$ cat config.mk
export PLATFORM = ihp-sg13g2
export DESIGN_NAME = ascon_permutation
export DESIGN_NICKNAME = d
export VERILOG_FILES = /design/src/rtl/ascon_pkg.sv /design/src/rtl/ascon_round.sv /design/src/rtl/ascon_permutation.sv
export SDC_FILE = /design/constraint.sdc
export NUM_CORES = 2
export LEC_CHECK = 0
export ABC_AREA = 0
export BUFFER_PORTS_ARGS = -buffer_cell sg13g2_buf_2
export CAP_MARGIN = 40
export CORE_ASPECT_RATIO = 1.4
export CORE_MARGIN = 25
export CORE_UTILIZATION = 45
export CTS_BUF_LIST = sg13g2_buf_8
export DETAILED_ROUTE_END_ITERATION = 16
export PLACE_DENSITY = 0.66
export SYNTH_ARGS = -nofsm -noshare
export SYNTH_HDL_FRONTEND = slang
export SYNTH_SLANG_ARGS = --single-unit
$ cat constraint.sdc
create_clock -name clk_i -period 1.9 [get_ports clk_i]
set_input_delay 0.285 -clock clk_i [delete_from_list [all_inputs] [get_ports clk_i]]
set_output_delay 0.285 -clock clk_i [all_outputs]
set_load 0.1 [all_outputs]
$ cat src/rtl/ascon_pkg.sv
// Shared types, round constants and FSM encoding for the Ascon permutation core.
package ascon_pkg;

  typedef struct packed {
    logic [63:0] x0;
    logic [63:0] x1;
    logic [63:0] x2;
    logic [63:0] x3;
    logic [63:0] x4;
  } ascon_state_t;

  localparam logic [3:0] RoundP12  = 4'd0;
  localparam logic [3:0] RoundP6   = 4'd6;
  localparam logic [3:0] LastRound = 4'd11;

  typedef enum logic [1:0] {
    ST_IDLE,
    ST_RUN,
    ST_DONE
  } perm_state_e;

  // High nibble counts down while the low nibble counts up: 0xf0, 0xe1, ... 0x4b.
  function automatic logic [63:0] rc(input logic [3:0] r);
    logic [3:0] hi;
    hi = 4'd15 - r;
    return {56'd0, hi, r};
  endfunction

  function automatic logic [63:0] ror64(input logic [63:0] x, input int unsigned n);
    return (x >> n) | (x << (64 - n));
  endfunction

endpackage

$ cat src/rtl/ascon_round.sv
// One Ascon round (constant add, bitsliced S-box, linear diffusion).
// Latency: purely combinational. Backpressure: none, no state held.
module ascon_round
  import ascon_pkg::*;
(
  input  ascon_state_t cur,
  input  logic [3:0]   rnd,
  output ascon_state_t nxt
);

  ascon_state_t p;
  logic [63:0]  t0, t1, t2, t3, t4;

  always_comb begin
    p    = cur;
    p.x2 = p.x2 ^ rc(rnd);

    // S-box applied across all 64 bit-columns at once
    p.x0 = p.x0 ^ p.x4;
    p.x4 = p.x4 ^ p.x3;
    p.x2 = p.x2 ^ p.x1;
    t0   = ~p.x0 & p.x1;
    t1   = ~p.x1 & p.x2;
    t2   = ~p.x2 & p.x3;
    t3   = ~p.x3 & p.x4;
    t4   = ~p.x4 & p.x0;
    p.x0 = p.x0 ^ t1;
    p.x1 = p.x1 ^ t2;
    p.x2 = p.x2 ^ t3;
    p.x3 = p.x3 ^ t4;
    p.x4 = p.x4 ^ t0;
    p.x1 = p.x1 ^ p.x0;
    p.x0 = p.x0 ^ p.x4;
    p.x3 = p.x3 ^ p.x2;
    p.x2 = ~p.x2;

    nxt.x0 = p.x0 ^ ror64(p.x0, 19) ^ ror64(p.x0, 28);
    nxt.x1 = p.x1 ^ ror64(p.x1, 61) ^ ror64(p.x1, 39);
    nxt.x2 = p.x2 ^ ror64(p.x2, 1)  ^ ror64(p.x2, 6);
    nxt.x3 = p.x3 ^ ror64(p.x3, 10) ^ ror64(p.x3, 17);
    nxt.x4 = p.x4 ^ ror64(p.x4, 7)  ^ ror64(p.x4, 41);
  end

endmodule

$ cat src/rtl/ascon_permutation.sv
// Iterated Ascon p12/p6 core; ASCON_PERM_UNROLL2_EN applies two rounds per clock.
// Latency: 12/6 cycles accept-to-valid (6/3 unrolled); one job per N+2 cycles.
// Backpressure: result held in DONE until ready_i; no new job accepted until then.
module ascon_permutation
  import ascon_pkg::*;
#(
  parameter int STATE_W = 320,
  parameter int RND_W   = 4
) (
  input  logic               clk_i,
  input  logic               rst_i,
  input  logic               valid_i,
  output logic               ready_o,
  input  logic               sel_p12_i,
  input  logic [STATE_W-1:0] state_i,
  output logic               valid_o,
  input  logic               ready_i,
  output logic [STATE_W-1:0] state_o,
  output logic [RND_W-1:0]   round_o
);

  if (STATE_W != 320 || RND_W != 4) begin : g_bad_cfg
    $error("ascon_permutation: STATE_W must be 320 and RND_W must be 4");
  end

  perm_state_e      st_q, st_d;
  ascon_state_t     state_q, state_d;
  logic [RND_W-1:0] round_q, round_d;
  ascon_state_t     rnd_out;
  logic             last_step;
  logic [RND_W-1:0] round_inc;

  ascon_state_t r1;

  ascon_round u_round0 (
    .cur (state_q),
    .rnd (round_q),
    .nxt (r1)
  );

`ifdef ASCON_PERM_UNROLL2_EN
  ascon_state_t     r2;
  logic [RND_W-1:0] round_p1;

  assign round_p1 = round_q + RND_W'(1);

  ascon_round u_round1 (
    .cur (r1),
    .rnd (round_p1),
    .nxt (r2)
  );

  assign rnd_out   = r2;
  assign last_step = (round_p1 == LastRound);
  assign round_inc = round_q + RND_W'(2);
`else
  assign rnd_out   = r1;
  assign last_step = (round_q == LastRound);
  assign round_inc = round_q + RND_W'(1);
`endif

  always_ff @(posedge clk_i) begin
    if (rst_i) begin
      st_q    <= ST_IDLE;
      state_q <= '0;
      round_q <= '0;
    end else begin
      st_q    <= st_d;
      state_q <= state_d;
      round_q <= round_d;
    end
  end

  always_comb begin
    st_d    = st_q;
    state_d = state_q;
    round_d = round_q;
    case (st_q)
      ST_IDLE: begin
        if (valid_i) begin
          state_d = state_i;
          round_d = sel_p12_i ? RoundP12 : RoundP6;
          st_d    = ST_RUN;
        end
      end
      ST_RUN: begin
        state_d = rnd_out;
        if (last_step) begin
          round_d = LastRound;
          st_d    = ST_DONE;
        end else begin
          round_d = round_inc;
        end
      end
      ST_DONE: begin
        if (ready_i) st_d = ST_IDLE;
      end
      default: st_d = ST_IDLE;
    endcase
  end

  // Handshake outputs decode FSM state only; reset masks everything immediately.
  assign ready_o = ~rst_i & (st_q == ST_IDLE);
  assign valid_o = ~rst_i & (st_q == ST_DONE);
  assign state_o = rst_i ? '0 : state_q;
  assign round_o = rst_i ? '0 : round_q;

endmodule

==> summary.md <==
| Metric | Value |
|---|---|
| Outcome | finished, final reports clean |
| Nets@finish | approximately 7000 |
| Critical Path RT | about 2.1 ns |
| Hold Vio Cnt, Final | 0 |
| Worst Setup Start Kind | flip-flop |
| Multi-input gate area | between 0.04 and 0.05 mm2 |
| Filler Cell Count | about 8700 |
| Drt wl/cell | 41.76 um |
| Slew Viols, Final | 0 |
| Crit Path Max Fanout | 7 |
| DP HPWL | about 240000 um |
| Post-DRT Antenna Nets | 0 |
| Largest net degree at the start of global routing | 9 |
| Min Tclk post-route | roughly 1.9 ns |
| Fin Clk Skew | between 0.02 and 0.025 ns |
| R2R cell count | 6 |
| Int Power | 37000 uW |
| CTS H-tree lvls | 3 |
| Hold WC Path Type | input pin to flip-flop |
| Clock Latency Late Sink | 0.36 ns |
| Pre-antenna DRT Iters | 5 |
| Slowest-stage cell, CP | xnor2_1 |
| Num ports | approximately 650 |
| FF+latch count, synth | roughly 330 |
| CTS tree | done |
| Area of the die | between 0.15 and 0.2 mm2 |
| Final-report setup violation count | 0 |
| Sequential Area | about 0.016 mm2 |
| Ranking of synthesized cells by area | dfrbpq_1 24%, xnor2_1 16%, o21ai_1 8.0% |
| Fmax | roughly 0.54 GHz |
| DR top layer | Metal5 |
| Share of post-route cells with drive strength above 1 | between 10% and 20% |
| Core area | approximately 0.15 mm2 |
| Crit end category | flip-flop |
| Synthesized cell area | approximately 0.067 mm2 |
| WHS | around 0.17 ns |
| Cell variety after synth | 27 |
| Net Switching | 43880 uW |
| Die width | 375.8 um |
| Final instance area | a little over 0.08 mm2 |
| Starting density of the core | 45.37% |
| Syn Area/Cell | 12.33 um2 |
| Grt ovf | 0 |
| Via Count | between 40000 and 50000 |
| Dpl ws | -0.1101 ns |
| Metal4 wire len | 46500 um |
| Chip Height | ~510 um |
| Rel. slew slack | between 70% and 80% |
| Synth warnings | 1 |
| LEAKAGE | between 4 and 5 uW |
| Synth Flop Type | dfrbpq_1 |
| DRC viols | 0 |
| Post-synth top cells | 744 x xnor2_1, 590 x o21ai_1, 439 x a21oi_1 |
| Tap cells | 0 |
| Final Cycle Share | 97.44% |
| # diodes | 0 |
| Initial detailed-routing violation count | 5695 |
| Cell count after synthesis | roughly 5400 |
| Pins over their fanout limit | 0 |
| WS Path Type | flip-flop to flip-flop |
| Vias/cell | just under 7 |
| Area delta synth->final | 24.04% |
| Post-synth top area share | 23.88% |
| Peak VDD IR | about 0.033 V |
| Pwr/cell area | ~1000 mW/mm2 |
| Hold Path Depth | 3 |
| Worst slew pin tran | roughly 0.55 ns |
| Max Root-Sink Buffers | 3 |
| Metal3 wire length | 109200 um |
| First-pass GRT wire length | roughly 370000 um |
| GRT Util Overall | roughly 18% |
| Yosys top cell by area | dfrbpq_1 |
| Number of buffers created by CTS | slightly above 50 |
| Vias in the first global route | roughly 40000 |
| Wire length on Metal2 | approximately 120000 um |
| Switching Fraction | a little over half |
| Combinational Power Share | about three quarters |
| Setup TNS | 0 ns |
| CTS Root Buffer Type | buf_8 |
| Sequential-to-total area share from yosys stat | between 20% and 30% |
| Cell with the most instances after synthesis | xnor2_1 |
| Worst-path cell chain | xnor2_1, xnor2_1, xnor2_1, buf_1, xnor2_1, o21ai_1 |
| Final setup margin | ~0.049 ns |
| Initial antenna violation count | 0 |
| Routability cong. | between 0.8 and 0.9 |
| Crit path arrival time | 2.08 ns |
| Max_cap viols | 0 |
| Unrepaired setup endpoints after global routing | yes |
| Reg power frac | between 15 and 20% |
| Clock transition at the registers of the reported paths | approximately 0.040 ns |
| Crit-path most repeated cell | xnor2_1 |
| PortBufs | between 600 and 700 |
| Slowest cell delay on critical path | around 0.46 ns |
| Clock sink count | between 300 and 400 |
| # rows | 120 |
| Cell Area, Placed | just over 0.08 mm2 |
| Final wirelength | between 200000 and 300000 um |
| Part of the power in the clock network | 5.3% |
## layer usage
metal | up-vias | track usage (%)
Metal1 | 20210 | -
Metal2 | 20750 | 42.63
Metal3 | 3532 | 25.68
Metal4 | 317 | 6.182
Metal5 | - | 0.6211
## sequential cells by signal, indices dropped and copies added (netlist names)
register	cells
state_q	320
round_q	4
st_q	2
## repair_timing
item / in CTS / in global routing
setup buffers: 2 / 5
setup endpoints to repair: 58 / 6
pin swaps: 2 / 4
resized for setup: 1 / 1
hold buffers: 0 / 0
cloned: 0 / 0
## power groups by stage
stage,Sequential [uW],Combinational (uW),Clock [uW]
2_1_floorplan,13000,36600,0
3_3_place_gp,15600,58000,0
3_5_place_dp,15700,58300,0
4_1_cts,15600,58800,4210
5_1_grt,15900,62700,4480
6_report,15800,60800,4290
## area by class of cell
| type | instances | share of cell area [%] |
|---|---|---|
| Multi-Input combinational cell | 4417 | 54.99 |
| Timing Repair Buffer | 1467 | 20.80 |
| Sequential cell | 326 | 19.25 |
| Tie cell | 326 | 2.852 |
| Clock buffer | 57 | 1.621 |
| Inverter | 67 | 0.4396 |
| Clock inverter | 4 | 0.04374 |
## layout by cell type, fill, tap and decap left out
cell,count
nor3_2,1
nand2b_1,293
inv_1,69
mux2_1,12
a21o_1,175
nor2b_1,386
dfrbpq_1,326
buf_8,82
or3_1,5
nand3_1,175
inv_8,1
inv_2,1
nor3_1,90
nand2_1,386
nor4_1,1
buf_2,576
xnor2_1,744
and2_1,260
xor2_1,232
nand4_1,122
buf_16,133
buf_1,721
o21ai_1,590
tiehi,326
a21oi_1,439
buf_4,12
or2_1,207
and4_1,4
nor2_1,168
a22oi_1,127
## final timing paths
kind / startpoint / endpoint / slack [ns]
setup / recovery: round_q[3]$_SDFFE_PP0P_ / state_q[118]$_SDFFE_PP0P_ / 0.05
hold / removal: ready_i / st_q[1]$_SDFFE_PP0P_ / 0.17
setup reg to reg: round_q[3]$_SDFFE_PP0P_ / state_q[118]$_SDFFE_PP0P_ / 0.05
hold reg to reg: state_q[37]$_SDFFE_PP0P_ / state_q[37]$_SDFFE_PP0P_ / 0.34
## critical path, delay by kind of cell, from the launching register on
family                 cells  cell delay, ns
AO/OA/AOI/OAI              1            0.10
XOR/XNOR                   4            1.20
buffers and inverters      1            0.18
flip-flops                 1            0.26
## logic make-up (layout without fill, tap and decap cells)
kind of cell / after synthesis / count (layout) / synth area share (%)
AND/OR/NAND/NOR: 2098 / 2098 / 27.35
flip-flops: 326 / 326 / 23.88
other: 1 / 326 / 0.01085
AO/OA/AOI/OAI: 1331 / 1331 / 19.34
XOR/XNOR: 976 / 976 / 21.18
multiplexers: 12 / 12 / 0.3256
buffers and inverters: 679 / 1595 / 7.908
## stage by stage
step | instances | total power, uW | utilization [%]
3_5_place_dp | 6596 | 74020 | 55.26
3_3_place_gp | 6595 | 73650 | 55.25
6_report | 6664 | 80890 | 56.28
4_1_cts | 6659 | 78590 | 56.23
2_1_floorplan | 5748 | 49530 | -
5_1_grt | 6664 | 83090 | 56.28
Note: power is estimated with default switching activity, not from simulation.
